===== src/rtl/nms_if.sv =====
// Datapath-side bundle of the NMS block: sequencing inputs, score memory port and result outputs.
interface nms_if #(
  parameter int SCORE_W = 8
);
  logic [14:0]        refAddr;
  logic [3:0]         adjNumber;
  logic [3:0]         regAddr;
  logic               readen;
  logic [14:0]        memAddr;
  logic               memRen;
  logic [SCORE_W-1:0] memData;
  logic               nmsValid;
  logic               nmsCorner;
  logic [14:0]        nmsAddr;
  logic [SCORE_W-1:0] nmsScore;
  logic [15:0]        cornerCount;
  logic               seqErr;

  modport master (
    output refAddr, adjNumber, regAddr, readen, memData,
    input  memAddr, memRen, nmsValid, nmsCorner, nmsAddr, nmsScore, cornerCount, seqErr
  );

  modport slave (
    input  refAddr, adjNumber, regAddr, readen, memData,
    output memAddr, memRen, nmsValid, nmsCorner, nmsAddr, nmsScore, cornerCount, seqErr
  );
endinterface


===== src/rtl/nms_datapath.sv =====
// NMS datapath: fetches a 3x3 score window into a 9-entry register file and compares the centre.
// Fetch-to-write latency 2 cycles; compare result one cycle after readen.
module nms_datapath #(
  parameter int WIDTH      = 300,
  parameter int CENTER_LAG = 302,
  parameter int SCORE_W    = 8
) (
  input  logic   clock,
  input  logic   nReset,
  nms_if.slave   bus
);

  localparam logic [14:0] W15 = 15'(WIDTH);

  logic [14:0]        centre_q, centre_d;
  logic [14:0]        off_d;
  logic [14:0]        mem_addr_q;
  logic               mem_ren_q;
  logic               v1_q, v2_q;
  logic [3:0]         idx1_q, idx2_q;
  logic [SCORE_W-1:0] rf_q [0:8];
  logic               valid_q, corner_q, seq_err_q;
  logic [14:0]        addr_q;
  logic [SCORE_W-1:0] score_q;
  logic [15:0]        cnt_q;
  logic               fetch_ok, wr_err, win;

  assign fetch_ok = (bus.adjNumber <= 4'd8);
  assign wr_err   = v2_q && ((bus.regAddr != idx2_q) || (bus.regAddr > 4'd8));

  // Address for adjNumber 0 must use the fresh centre, not the stale latch.
  always_comb begin
    centre_d = centre_q;
    if (bus.adjNumber == 4'd0) centre_d = bus.refAddr - 15'(CENTER_LAG);
    off_d = 15'd0;
    case (bus.adjNumber)
      4'd0: off_d = 15'd0 - W15 - 15'd1;
      4'd1: off_d = 15'd0 - W15;
      4'd2: off_d = 15'd0 - W15 + 15'd1;
      4'd3: off_d = 15'h7FFF;
      4'd4: off_d = 15'd1;
      4'd5: off_d = W15 - 15'd1;
      4'd6: off_d = W15;
      4'd7: off_d = W15 + 15'd1;
      default: off_d = 15'd0;
    endcase
  end

  // Earlier-scanned neighbours (0..3) win ties; later ones (4..7) lose them.
  always_comb begin
    win = (rf_q[8] != '0);
    for (int i = 0; i < 4; i++) if (!(rf_q[8] > rf_q[i])) win = 1'b0;
    for (int i = 4; i < 8; i++) if (!(rf_q[8] >= rf_q[i])) win = 1'b0;
  end

  always_ff @(posedge clock or negedge nReset) begin
    if (!nReset) begin
      centre_q   <= '0;
      mem_addr_q <= '0;
      mem_ren_q  <= 1'b0;
      v1_q       <= 1'b0;
      v2_q       <= 1'b0;
      idx1_q     <= '0;
      idx2_q     <= '0;
      for (int i = 0; i < 9; i++) rf_q[i] <= '0;
      valid_q    <= 1'b0;
      corner_q   <= 1'b0;
      addr_q     <= '0;
      score_q    <= '0;
      cnt_q      <= '0;
      seq_err_q  <= 1'b0;
    end else begin
      centre_q <= centre_d;
      v1_q     <= fetch_ok;
      mem_ren_q <= fetch_ok;
      if (fetch_ok) begin
        mem_addr_q <= centre_d + off_d;
        idx1_q     <= bus.adjNumber;
      end
      v2_q   <= v1_q;
      idx2_q <= idx1_q;
      if (wr_err) seq_err_q <= 1'b1;
      else if (v2_q) rf_q[bus.regAddr] <= bus.memData;
      valid_q <= bus.readen;
      if (bus.readen) begin
        corner_q <= win;
        addr_q   <= centre_q;
        score_q  <= rf_q[8];
        if (win && (cnt_q != 16'hFFFF)) cnt_q <= cnt_q + 16'd1;
      end
    end
  end

  assign bus.memAddr     = mem_addr_q;
  assign bus.memRen      = mem_ren_q;
  assign bus.nmsValid    = valid_q;
  assign bus.nmsCorner   = corner_q;
  assign bus.nmsAddr     = addr_q;
  assign bus.nmsScore    = score_q;
  assign bus.cornerCount = cnt_q;
  assign bus.seqErr      = seq_err_q;

endmodule


===== src/flat_wrapper.sv =====
// flat-port wrapper written by rule: the top's interface ports become plain ports
module nms_datapath_flat 
#(
  parameter int WIDTH      = 300,
  parameter int CENTER_LAG = 302,
  parameter int SCORE_W    = 8
)
  (clock, nReset, bus_refAddr, bus_adjNumber, bus_regAddr, bus_readen, bus_memData, bus_memAddr, bus_memRen, bus_nmsValid, bus_nmsCorner, bus_nmsAddr, bus_nmsScore, bus_cornerCount, bus_seqErr);
  nms_if #(.SCORE_W(SCORE_W)) bus_i ();
  input  logic clock;
  input  logic nReset;
  input wire logic [$bits(bus_i.refAddr)-1:0] bus_refAddr;
  input wire logic [$bits(bus_i.adjNumber)-1:0] bus_adjNumber;
  input wire logic [$bits(bus_i.regAddr)-1:0] bus_regAddr;
  input wire logic [$bits(bus_i.readen)-1:0] bus_readen;
  input wire logic [$bits(bus_i.memData)-1:0] bus_memData;
  output wire logic [$bits(bus_i.memAddr)-1:0] bus_memAddr;
  output wire logic [$bits(bus_i.memRen)-1:0] bus_memRen;
  output wire logic [$bits(bus_i.nmsValid)-1:0] bus_nmsValid;
  output wire logic [$bits(bus_i.nmsCorner)-1:0] bus_nmsCorner;
  output wire logic [$bits(bus_i.nmsAddr)-1:0] bus_nmsAddr;
  output wire logic [$bits(bus_i.nmsScore)-1:0] bus_nmsScore;
  output wire logic [$bits(bus_i.cornerCount)-1:0] bus_cornerCount;
  output wire logic [$bits(bus_i.seqErr)-1:0] bus_seqErr;
  assign bus_i.refAddr = bus_refAddr;
  assign bus_i.adjNumber = bus_adjNumber;
  assign bus_i.regAddr = bus_regAddr;
  assign bus_i.readen = bus_readen;
  assign bus_i.memData = bus_memData;
  assign bus_memAddr = bus_i.memAddr;
  assign bus_memRen = bus_i.memRen;
  assign bus_nmsValid = bus_i.nmsValid;
  assign bus_nmsCorner = bus_i.nmsCorner;
  assign bus_nmsAddr = bus_i.nmsAddr;
  assign bus_nmsScore = bus_i.nmsScore;
  assign bus_cornerCount = bus_i.cornerCount;
  assign bus_seqErr = bus_i.seqErr;
  nms_datapath #(.WIDTH(WIDTH), .CENTER_LAG(CENTER_LAG), .SCORE_W(SCORE_W)) u_core (.clock(clock), .nReset(nReset), .bus(bus_i));
endmodule

===== config.mk =====
export PLATFORM = ihp-sg13g2
export DESIGN_NAME = nms_datapath_flat
export DESIGN_NICKNAME = d
export VERILOG_FILES = /design/src/rtl/nms_if.sv /design/src/rtl/nms_datapath.sv /design/src/flat_wrapper.sv
export SDC_FILE = /design/constraint.sdc
export NUM_CORES = 1
export LEC_CHECK = 0
export BUFFER_PORTS_ARGS = -buffer_cell sg13g2_buf_2
export CAP_MARGIN = 15
export CORE_ASPECT_RATIO = 0.8
export CORE_MARGIN = 25
export CORE_UTILIZATION = 59
export CTS_CLUSTER_DIAMETER = 40
export CTS_CLUSTER_SIZE = 4
export DETAILED_ROUTE_END_ITERATION = 10
export PLACE_DENSITY = 0.82
export SLEW_MARGIN = 10
export SYNTH_ARGS = -nofsm -noshare
export SYNTH_HDL_FRONTEND = slang
export SYNTH_SLANG_ARGS = --single-unit

===== constraint.sdc =====
create_clock -name clock -period 3.15 [get_ports clock]
set_input_delay 0.63 -clock clock [delete_from_list [all_inputs] [get_ports clock]]
set_output_delay 0.63 -clock clock [all_outputs]
set_load 0.05 [all_outputs]

After elaboration in Yosys (flattened, before gate mapping):

Memory sizes are Yosys's and may differ from the RTL's.
Index checks and enable logic that the tools add are counted.

* $add $sub $neg: 3
* magnitude comparators: 12
* equality and inequality tests: 2
* mux-type cells: 13
* bitwise logic cells: 2
* reduce and logical (&&, ||, !) cells: 8

Operators by type and width (count)
* $bwmux W72: 1
* $demux W8 S4: 1
* $ge A8 B8 Y1: 4
* $gt A8 B8 Y1: 4
* $mux W15: 2
* $add A16 B1 Y16 const B: 1
* $ne A16 B16 Y1 const B: 1
* $add A15 B15 Y15: 1
* $sub A15 B9 Y15 const B: 1
* $mux W1: 8
* $mux W8: 1
* $reduce_bool A8 Y1: 1
* $ge A5 B5 Y1 const B: 1
* $lt A5 B1 Y1 const B: 1
* $not A4 Y5: 1
* $gt A4 B4 Y1 const B: 1
* $le A4 B4 Y1 const B: 1
* $logic_not A4 Y1: 1
* $ne A4 B4 Y1: 1
* $reduce_and A2 Y1: 2
* $logic_and A1 B1 Y1: 3
* $logic_or A1 B1 Y1: 1
* $not A1 Y1: 1

* flip-flop bits (word level): 154
* memory bits (read-only): 120
* input port bits: 34
* output and inout bits: 58
* memories: 1

Memories
* (no name shown): depth 8, width 15, rd ports 1, clocked after memory_dff 0, wr ports 0, RTL line nms_datapath.sv:36 `case (bus.adjNumber)`

Depth between registers and ports, before layout:

Gate-level depths: netlist of run 1.

* depth after elaboration: 11
* depth in mapped cells: 16

Worst setup path before layout of run 1:

Ideal clock, no wire load.

* kind: input port to flip-flop
* start point: input bus_adjNumber[2]
* end point: register u_core.mem_addr_q[11] (netlist: u_core.bus.memAddr[11])
* setup time: 0.123 ns
* arrival time: 2.281 ns
* required time: 3.027 ns
* slack: 0.746 ns
* stages on the path: 15
* buffers on the path: 4
* cell sequence: buf_8 > nor4_2 > buf_8 > mux2_2 > and2_1 > o21ai_1 > a21o_1 > a221oi_1 > or4_1 > buf_8 > buf_16 > and2_1 > o21ai_1 > xor2_1 > o21ai_1

* cells in the longest elaborated chain, start to end: 3
* elaborated cells between the ends (all ways): 6
* those cells by class: add/sub (1); order compare (1); mux (2); reduce/logical (1); memory (1)

RTL lines
* start, declared: RTL line flat_wrapper.sv:13 `input wire logic [$bits(bus_i.adjNumber)-1:0] bus_adjNumber;`
* $logic_not A4 Y1: RTL line nms_datapath.sv:34 `if (bus.adjNumber == 4'd0) centre_d = bus.refAddr - 15'(CENTER_LAG);`
* $mux W15: RTL line nms_datapath.sv:34
* net u_core.centre_d[2]: RTL line nms_datapath.sv:15 `logic [14:0] centre_q, centre_d;`
* $add A15 B15 Y15: RTL line nms_datapath.sv:77 `mem_addr_q <= centre_d + off_d;`
* end signal, assigned: RTL line nms_datapath.sv:77
* end, declared: RTL line nms_datapath.sv:17 `logic [14:0] mem_addr_q;`

The timed path passes the listed nets, and every way through them passes these cells.
A chain may end at the register's enable or synchronous reset.

Worst setup path after layout of run 1:

* start point: input bus_adjNumber[1]
* end point: register u_core.mem_addr_q[14] (netlist: u_core.bus.memAddr[14])

* cells in the longest elaborated chain, start to end: 3
* elaborated cells between the ends (all ways): 6
* those cells by class: add/sub (1); order compare (1); mux (2); reduce/logical (1); memory (1)

RTL lines (RTL line)
* $mem_v2 Z8 W15 or $logic_not A4 Y1 (tied branches)
* $mux W15, on equally long branches: nms_datapath.sv:36, nms_datapath.sv:34
* $add A15 B15 Y15: nms_datapath.sv:77

Parallel ways exist; a longest one is shown, timed or not.

==> reports/results.ini, run 1 <==
[outcome]
outcome = complete, but fails checks
violations = max-fanout violations

[synth]
synth_nets = 898
ys_types = 36
synth_ff_type = dfrbpq_1
synth_area_um2 = 15350
synth.yosys.warnings = 1
synth.yosys.seq_area_share_pct = 49.15
syn_avg_cell_area_um2 = 17.77
ys_seq_elements = 154
synthCells = 864

[route]
drtIter0Drc = 421
wl_per_cell_um = 29.15
ant_nets = 0
drc = 0
routed_wl_mm = 29.74
vias = 6612
drt_pre_antenna_iters = 4
vias_per_cell = 6.482

[power_and_ir_drop]
p_per_area_nw_per_um2 = 361.5
irDropWorstVdd_v = 0.004120
p_leak_nw = 604.2

[floorplanning]
io_pins = 92
die_w_um = 230.3
die_area_um2 = 44750
die_h_um = 194.3
rows = 37
num_tap_cells = 0
start_util_pct = 61.14
core-area_um2 = 25110

[cts]
clkTransAtPathRegs_ns = 0.02
cts-buffers-inserted = 49
cts_setup_buffers = 0
post_cts_resized = 0
h-tree-depth = 5
cts_tree = built
clock_path_buffers = 3
clock-root-buffer = buf_8
hold_buffers = 0
clock_latency_ns = 0.37
cts_sinks = 154

[timing]
final.period_utilization_pct = 78.33
min_period_ns = 2.467
final_max_slew_viol_count = 0
tightest_slew_ns = 0.5182
rsz0062_at_grt = no
finalHoldViolCount = 0
drv_fanout = 1
clock.fmax_ghz = 0.4053
fin_skew_ns = 0.005662
finalSetupTns_ns = 0
whs_ns = 0.2129
setup_violations = 0
max-slew-margin-rel_pct = 79.33

[cells_and_area]
drive_above_1_share_pct = 15.39
diodes = 0
seqCellArea_um2 = 7544
final_area_um2 = 17480
layout_common_cells = dfrbpq_1 (154), buf_2 (94), mux2_1 (93), o21ai_1 (83), buf_1 (72)
fillCellCount = 1117
layout.cells.most_common = dfrbpq_1
multi_input_area_um2 = 6800
nets = 1050
area_growth_pct = 13.85

[hold_path]
hp-class = reg2reg

[placement]
placed_cell_area_um2 = 15940
hpwl_mm = 22.52
portBuffers = 91
place.gp.congestion = 0.5334

[setup_path]
startpoint_type = input pin
cp.required_ns = 3.40
worstPathMaxFanout = 7
critPathCaptureType = flop
criticalPathCategory = in2reg
cp.arrival_ns = 2.71
rrSetupSlack_ns = 0.69

[grt]
grt_pass1_vias = 6861
antenna_found_initial = 0
grt.total_usage_pct = 8.944
grt_pass1_wl_mm = 46.27
grt_max_degree = 17
overflow = 0

[flow_run]
cap_violations = 0

[through the flow]
step	cells	total power (W)	worst slack (ns)	utilization [%]
6_report	1020	0.006318	0.6827	69.61
5_1_grt	1020	0.006518	0.4795	69.61
4_1_cts	1020	0.006330	0.6823	69.61
3_5_place_dp	965	0.004155	0.3629	63.48
3_3_place_gp	965	0.004134	0.4416	63.48
2_1_floorplan	864	0.003871	0.7459	-
[final timing paths]
| check | end | startpoint | cells past startpoint |
|---|---|---|---|
| max in group asynchronous | u_core.bus.nmsAddr[7] | nReset | 4 |
| min in group asynchronous | u_core.centre_q[13] | nReset | 1 |
| hold / removal | u_core.idx2_q[3] | u_core.idx1_q[3] | 0 |
| hold reg to reg | u_core.idx2_q[3] | u_core.idx1_q[3] | 0 |
| setup reg to reg | u_core.bus.cornerCount[12] | u_core.rf_q[4] | 14 |
| setup / recovery | u_core.bus.memAddr[14] | bus_adjNumber[1] | 15 |
[per-layer routing]
metal,track usage [%],vias to the layer above,routed length [um]
Metal1,-,3393,-
Metal2,21.44,3012,14960
Metal3,14.90,203,13740
Metal4,0.1495,4,1032
Metal5,0,-,4
[registers in the layout, indices dropped and copies added, names as in the netlist, 4 cells and up]
register / count
u_core.bus.nmsScore: 8
u_core.idx2_q: 4
u_core.idx1_q: 4
u_core.bus.nmsAddr: 15
u_core.bus.memAddr: 15
u_core.centre_q: 15
u_core.rf_q: 72
u_core.bus.cornerCount: 16
[logic make-up (layout without fill, tap and decap cells)]
group           count (synthesis)  after routing  share of synthesized area [%]
compound gates                170            170                          11.19
xor+xnor                       60             60                          5.674
buf+inv                       104            260                          6.549
flops                         154            154                          49.15
mux                            94             94                          11.12
simple gates                  282            282                          16.31
[power breakdown]
part	internal [W]	switching (W)
combinational	0.000358	0.000650
sequential	0.00299	0.000140
clock	0.00151	0.000666
[final cells by class]
cell class,instances,share of cell area (%)
inverters,39,1.256
multi-input cells,606,38.91
repair buffers,166,7.870
clock buffers,49,8.607
clock inverters,6,0.1869
flip-flops and latches,154,43.17
[Yosys cell counts, drive strengths merged, types with 24 or more instances]
master | instances | area share [%]
a21oi | 41 | 2.5
buf | 65 | 5.1
dfrbpq | 154 | 49
inv | 39 | 1.4
mux2 | 94 | 11
nand2 | 71 | 3.4
nand2b | 32 | 1.9
nor2 | 57 | 2.7
o21ai | 83 | 4.9
xnor2 | 36 | 3.4
xor2 | 24 | 2.3
[critical path: stages]
cell      delay [ns]
buf_2           0.09
buf_1           0.16
buf_1           0.11
nor2b_1         0.08
a221oi_1        0.15
o21ai_1         0.08
o21ai_1         0.21
a21o_1          0.20
a221oi_1        0.10
or4_1           0.33
buf_2           0.15
nor4_1          0.16
a21o_1          0.11
xnor2_1         0.09
o21ai_1         0.06
Power figures use the tool's default switching activity.
==> run 2, diff against run 1 <==
Settings changed: ABC_AREA from default to 1, CORE_UTILIZATION 59 to 53, PLACE_DENSITY 0.82 to 0.78.
Clock period 3.15 ns to 2 ns, I/O delays scaled along.
==> run 2 against run 1 <==
Effect of this change:
- the flow finishes with violations (max-fanout violations, negative setup slack)
- sequential power rose by 51%
- first-iteration DRC count fell by 36%
- clock power rose by 57%
- global-route usage fell by 0.76 points
- area after synthesis fell by 8.6%
- largest cell class unchanged
- power rose by 52%
- register-to-register slack got worse by 0.71 ns
==> reports/results.ini, run 2 <==
[cells_and_area]
area_growth_pct = 25.44
nets = 1237
layout_common_cells = nand2_1 (163), buf_1 (163), dfrbpq_1 (152), o21ai_1 (119), inv_1 (110)
diodes = 0
drive_above_1_share_pct = 17.32
fillCellCount = 1252
regMostFlops = u_core.rf_q
final_cells = 1207
largest_reg_flops = 72

[route]
ant_nets = 0
vias = 6871
drt_pre_antenna_iters = 5
drc = 0
drtIter0Drc = 270
routed_wl_mm = 28.05
wl_per_cell_um = 23.24
vias_per_cell = 5.693

[cts]
cts-buffers-inserted = 49
h-tree-depth = 5
clock_path_buffers = 3
hold_buffers = 0
cts_sinks = 154
cts_tree = built
clock-root-buffer = buf_8
clkTransAtPathRegs_ns = 0.03
clock_latency_ns = 0.37

[outcome]
outcome = complete, but fails checks
violations = max-fanout violations, negative setup slack

[hold_path]
hp-class = reg2reg

[floorplanning]
num_tap_cells = 0
io_pins = 92
die_w_um = 231.9
die_area_um2 = 45340
die_h_um = 195.5
rows = 38
core-area_um2 = 26060
start_util_pct = 53.83

[synth]
synthCells = 918
synth.yosys.warnings = 1
synthTopCellsByArea = dfrbpq_1 (54%), nand2_1 (8.7%), o21ai_1 (7.7%)
synth_nets = 952
ys_types = 31
syn_avg_cell_area_um2 = 15.28
synth.yosys.seq_area_share_pct = 53.78
synth_ff_type = dfrbpq_1
yosysMostFrequentCell = nand2_1
synth_commonest_cells = nand2_1 (169), dfrbpq_1 (154), o21ai_1 (119), inv_1 (106), nor2_1 (85)
yosys.area.top_type = dfrbpq_1
yosys.area.top_type_share_pct = 53.78
synth_area_um2 = 14030
ys_seq_elements = 154

[timing]
finalSetupTns_ns = -0.06491
whs_ns = 0.2120
max-slew-margin-rel_pct = 88.78
finalHoldViolCount = 0
drv_fanout = 1
fin_skew_ns = 0.01024
setup_violations = 5
final.period_utilization_pct = 101.1
finalWorstSetupSlack_ns = -0.02122
rsz0062_at_grt = yes
final_max_slew_viol_count = 0
min_period_ns = 2.021
tightest_slew_ns = 0.2815
clock.fmax_ghz = 0.4948

[power_and_ir_drop]
irDropWorstVdd_v = 0.007568
p_leak_nw = 649.3
p_per_area_nw_per_um2 = 547.5

[grt]
antenna_found_initial = 0
grt_pass1_wl_mm = 44.52
overflow = 0
grt_pass1_vias = 7016
grt_max_degree = 17
grt.total_usage_pct = 8.188

[flow_run]
cap_violations = 0

[setup_path]
cp.required_ns = 2.23
cp.arrival_ns = 2.25
critPathCaptureType = flop
crit_slowest_cell = dfrbpq_2
crit_path_frequent_cell = nand3_1
startpoint_type = flop
cpLargestDelayFamily = simple AND/OR/NAND/NOR gates
worstPathBufferInverterCount = 3
slowest_delay_ns = 0.20
worstPathMaxFanout = 4
criticalPathCategory = reg2reg
cp_cell_sequence = buf_8 -> a22oi_1 -> nand2_1 -> a221oi_1 -> and3_1 -> nand2_2 -> nand3_1 -> nand3_1 -> nor4_2 -> buf_2 -> nand3_1 -> nor4_2 -> nand2_2 -> buf_8 -> nor2_2 -> xnor2_1

[placement]
dp.cells = 1150
place.gp.congestion = 0.5036
hpwl_mm = 21.67
portBuffers = 91

==> run 2: cell types whose count changed after synthesis, moves of 11 or more <==
cell,change
nand2b_1,-14
o21ai_1,+36
a221oi_1,-13
nor2_1,+30
mux2_1,-86
and2_1,-12
nand2_2,+19
xnor2_1,-11
nand2_1,+98
a22oi_1,+13
nand3_1,+12
xor2_1,-17
inv_1,+71
==> run 2: per-stage QoR <==
| step | setup slack, ns | power [W] | instance area [um2] | utilization [%] |
|---|---|---|---|---|
| final | -0.02122 | 0.009634 | 17600 | 67.52 |
| after global routing | -0.1958 | 0.009973 | 17600 | 67.52 |
| after CTS | 0.007083 | 0.009643 | 17470 | 67.03 |
| after detailed placement | -0.1405 | 0.006208 | 15920 | 61.08 |
| after global placement | -0.05551 | 0.006163 | 15920 | 61.08 |
| after floorplan | 0.03593 | 0.005674 | 14030 | - |
==> run 2: path summary, 6_finish.rpt <==
check / to / cells after the start / slack, ns / start
max in group asynchronous: u_core.rf_q[67] / 4 / 1.16 / nReset
worst min-delay path: u_core.idx2_q[1] / 0 / 0.21 / u_core.idx1_q[1]
worst min register to register: u_core.idx2_q[1] / 0 / 0.21 / u_core.idx1_q[1]
worst max-delay path: u_core.bus.cornerCount[3] / 16 / -0.02 / u_core.rf_q[7]
worst max register to register: u_core.bus.cornerCount[3] / 16 / -0.02 / u_core.rf_q[7]
min in group asynchronous: u_core.idx2_q[2] / 2 / 0.44 / nReset
==> run 2: final cells by class <==
cell class | instances | area, um2 | share of cell area [%]
flip-flops and latches | 154 | 7548 | 42.89
clock inverters | 6 | 32.66 | 0.1856
inverters | 112 | 638.7 | 3.629
repair buffers | 268 | 2230 | 12.67
multi-input cells | 618 | 5645 | 32.08
clock buffers | 49 | 1504 | 8.547
==> run 2: layer usage <==
layer | vias up | wire length (um) | track usage [%]
Metal4 | 4 | 606 | 0
Metal2 | 3063 | 15410 | 20.80
Metal5 | - | 39 | 0
Metal1 | 3691 | - | -
Metal3 | 113 | 11990 | 12.81
==> run 2: where the power goes <==
part / internal, W / switching (W)
registers: 0.00459 / 0.000142
clock network: 0.00238 / 0.00105
logic: 0.000533 / 0.000940
==> run 2: kinds of logic after synthesis <==
kind of cell	count (synthesis)	share of synthesized area (%)
flip-flops	154	53.78
buffers and inverters	146	6.506
multiplexers	7	0.9054
AO/OA/AOI/OAI	205	13.88
AND/OR/NAND/NOR	374	21.61
XOR/XNOR	32	3.311
==> run 2: what timing repair did <==
| item | 4_1_cts | 5_1_grt |
|---|---|---|
| setup endpoints to repair | 4 | 16 |
| resized for setup | 3 | 24 |
| pin swaps | 0 | 11 |
| setup buffers | 0 | 3 |
==> run 3, diff against run 2 <==
Settings changed: ABC_AREA 1 to default, CORE_UTILIZATION 53 to 54, PLACE_DENSITY 0.78 to 0.79, SLEW_MARGIN 10 to 30.
==> run 3 against run 2 <==
Effect of this change:
- fmax rose by 0.21%
- design area is 5.7% higher
- clock skew shrank 0.0041 ns
- first-iteration DRC count up 72%
- combinational power is 18% higher
- register-to-register slack better by 0.03 ns
- count of clock-buffer cells in the layout stayed put
- final cell count fell by 6.3%
- die area is 5.6% higher
- the flow still finishes with violations (max-fanout violations, negative setup slack)
- worst setup slack gained 0.0042 ns
==> reports/results.ini, run 3 (synthesis results as in run 1) <==
[outcome]
outcome = complete, but fails checks
violations = max-fanout violations, negative setup slack

[grt]
gr-usage-metal2_pct = 21.47
grt_max_degree = 17
overflow = 0
grt_pass1_vias = 7326
use_metal4_pct = 0.1202
grt-busiest-layer = Metal2
use_metal3_pct = 13.73
antenna_found_initial = 0
grt_pass1_wl_mm = 48.64
grt.total_usage_pct = 8.598

[cts]
clkTransAtPathRegs_ns = 0.03
cts_sinks = 154
cts_tree = built
clock_path_buffers = 3
clock-root-buffer = buf_8
clock_latency_ns = 0.37
hold_buffers = 0
h-tree-depth = 5
cts-buffers-inserted = 49

[cells_and_area]
regMostFlops = u_core.rf_q
largest_reg_flops = 72
nets = 1161
area_growth_pct = 21.15
diodes = 0
drive_above_1_share_pct = 18.48
layout_common_cells = buf_1 (150), dfrbpq_1 (146), buf_2 (111), mux2_1 (93), o21ai_1 (83)
layout.cells.most_common = buf_1

[floorplanning]
die_h_um = 200.8
rows = 39
start_util_pct = 55.48
die_area_um2 = 47890
die_w_um = 238.5
io_pins = 92
num_tap_cells = 0
core-area_um2 = 27670

[setup_path]
rrSetupSlack_ns = 0.01
cp.arrival_ns = 2.25
endpoint = u_core.bus.memAddr[13]
critPathCaptureType = flop
rr_endpoint = u_core.bus.memAddr[13]
r2r_cells = 12
r2r-start = u_core.centre_q[1]
startpoint_type = input pin
worstPathMaxFanout = 7
worstSetupStartpoint = bus_adjNumber[0]
criticalPathCategory = in2reg
cp.required_ns = 2.24

[timing]
min_period_ns = 2.017
final.period_utilization_pct = 100.9
finalSetupTns_ns = -0.01703
drv_fanout = 1
rsz0062_at_grt = yes
clock.fmax_ghz = 0.4958
tightest_slew_ns = 0.3043
max-slew-margin-rel_pct = 87.87
finalHoldViolCount = 0
final_max_slew_viol_count = 0
setup_violations = 1
finalWorstSetupSlack_ns = -0.01703
fin_skew_ns = 0.006125

[placement]
hpwl_mm = 23.73
portBuffers = 91
place.gp.congestion = 0.5204

[route]
wl_per_cell_um = 27.45
drtIter0Drc = 464
drc = 0
routed_wl_mm = 31.04
ant_nets = 0
vias = 7015
vias_per_cell = 6.202
drt_pre_antenna_iters = 5

[power_and_ir_drop]
p_per_area_nw_per_um2 = 543.9
p_leak_nw = 704.5
irDropWorstVdd_v = 0.009300
finalPower_w = 0.01012

[flow_run]
cap_violations = 0

[hold_path]
hp-class = reg2reg
holdPathStages = 0

run 3: cell count changes in the layout (fill, tap and decap cells not counted), sizes merged, moves of 17 or more:
| cell | before | now |
|---|---|---|
| inv | 118 | 45 |
| mux2 | 7 | 94 |
| nand2 | 188 | 71 |
| nor2 | 90 | 57 |
| o21ai | 119 | 83 |
| xor2 | 7 | 24 |
run 3: worst min-delay path by stage:
stage	from	endpoint	slack, ns
2_1_floorplan	u_core.idx1_q[2]	u_core.idx2_q[2]	0.19
3_3_place_gp	u_core.idx1_q[3]	u_core.idx2_q[3]	0.20
3_5_place_dp	u_core.idx1_q[3]	u_core.idx2_q[3]	0.20
4_1_cts	u_core.idx1_q[0]	u_core.idx2_q[0]	0.21
5_1_grt	bus_memData[6]	u_core.rf_q[62]	0.20
6_report	u_core.idx1_q[0]	u_core.idx2_q[0]	0.21
run 3: what timing repair did:
| action | in CTS | in global routing |
|---|---|---|
| pin swaps | 1 | 26 |
| setup endpoints to repair | 11 | 21 |
| hold endpoints to repair | 0 | 0 |
| setup buffers | 0 | 19 |
| gates resized for setup | 4 | 31 |
run 3: layout make-up:
| class | instances | area (um2) |
|---|---|---|
| clock buffer | 49 | 1504 |
| fill | 1314 | 9072 |
| timing repair buffer | 277 | 2428 |
| sequential | 154 | 7559 |
| multi-input combinational | 606 | 6846 |
| clock inverter | 6 | 32.66 |
| inverter | 39 | 226.8 |
run 3: routing by layer:
metal | wire length (um) | share of wire [%]
Metal5 | 2 | 0.0064
Metal4 | 1136 | 3.7
Metal3 | 13570 | 44
Metal2 | 16340 | 53
run 3: worst max-delay path, cell delays in order:
cell,delay (ns)
buf_2,0.10
buf_8,0.10
and3_1,0.10
a221oi_1,0.16
o21ai_1,0.08
o21ai_1,0.20
a21o_1,0.19
a221oi_1,0.10
or4_1,0.31
buf_1,0.11
nor4_2,0.15
a21o_1,0.12
a21oi_2,0.06
o21ai_1,0.08
run 3: power breakdown:
part	switching [W]	internal, W
registers	0.000227	0.00472
clock network	0.00105	0.00238
logic	0.00107	0.000675
total	0.00234	0.00777
run 3: through the flow:
stage,util [%],worst slack [ns],hold WS (ns),std cells,cell area (um2)
floorplan,-,-0.1546,0.1930,864,15350
global placement,60.59,-0.2216,0.2010,1057,16760
detailed placement,60.59,-0.3165,0.2024,1057,16760
CTS,66.17,0.006985,0.2074,1112,18310
global route,67.21,-0.1273,0.1996,1131,18600
finish,67.21,-0.01703,0.2094,1131,18600
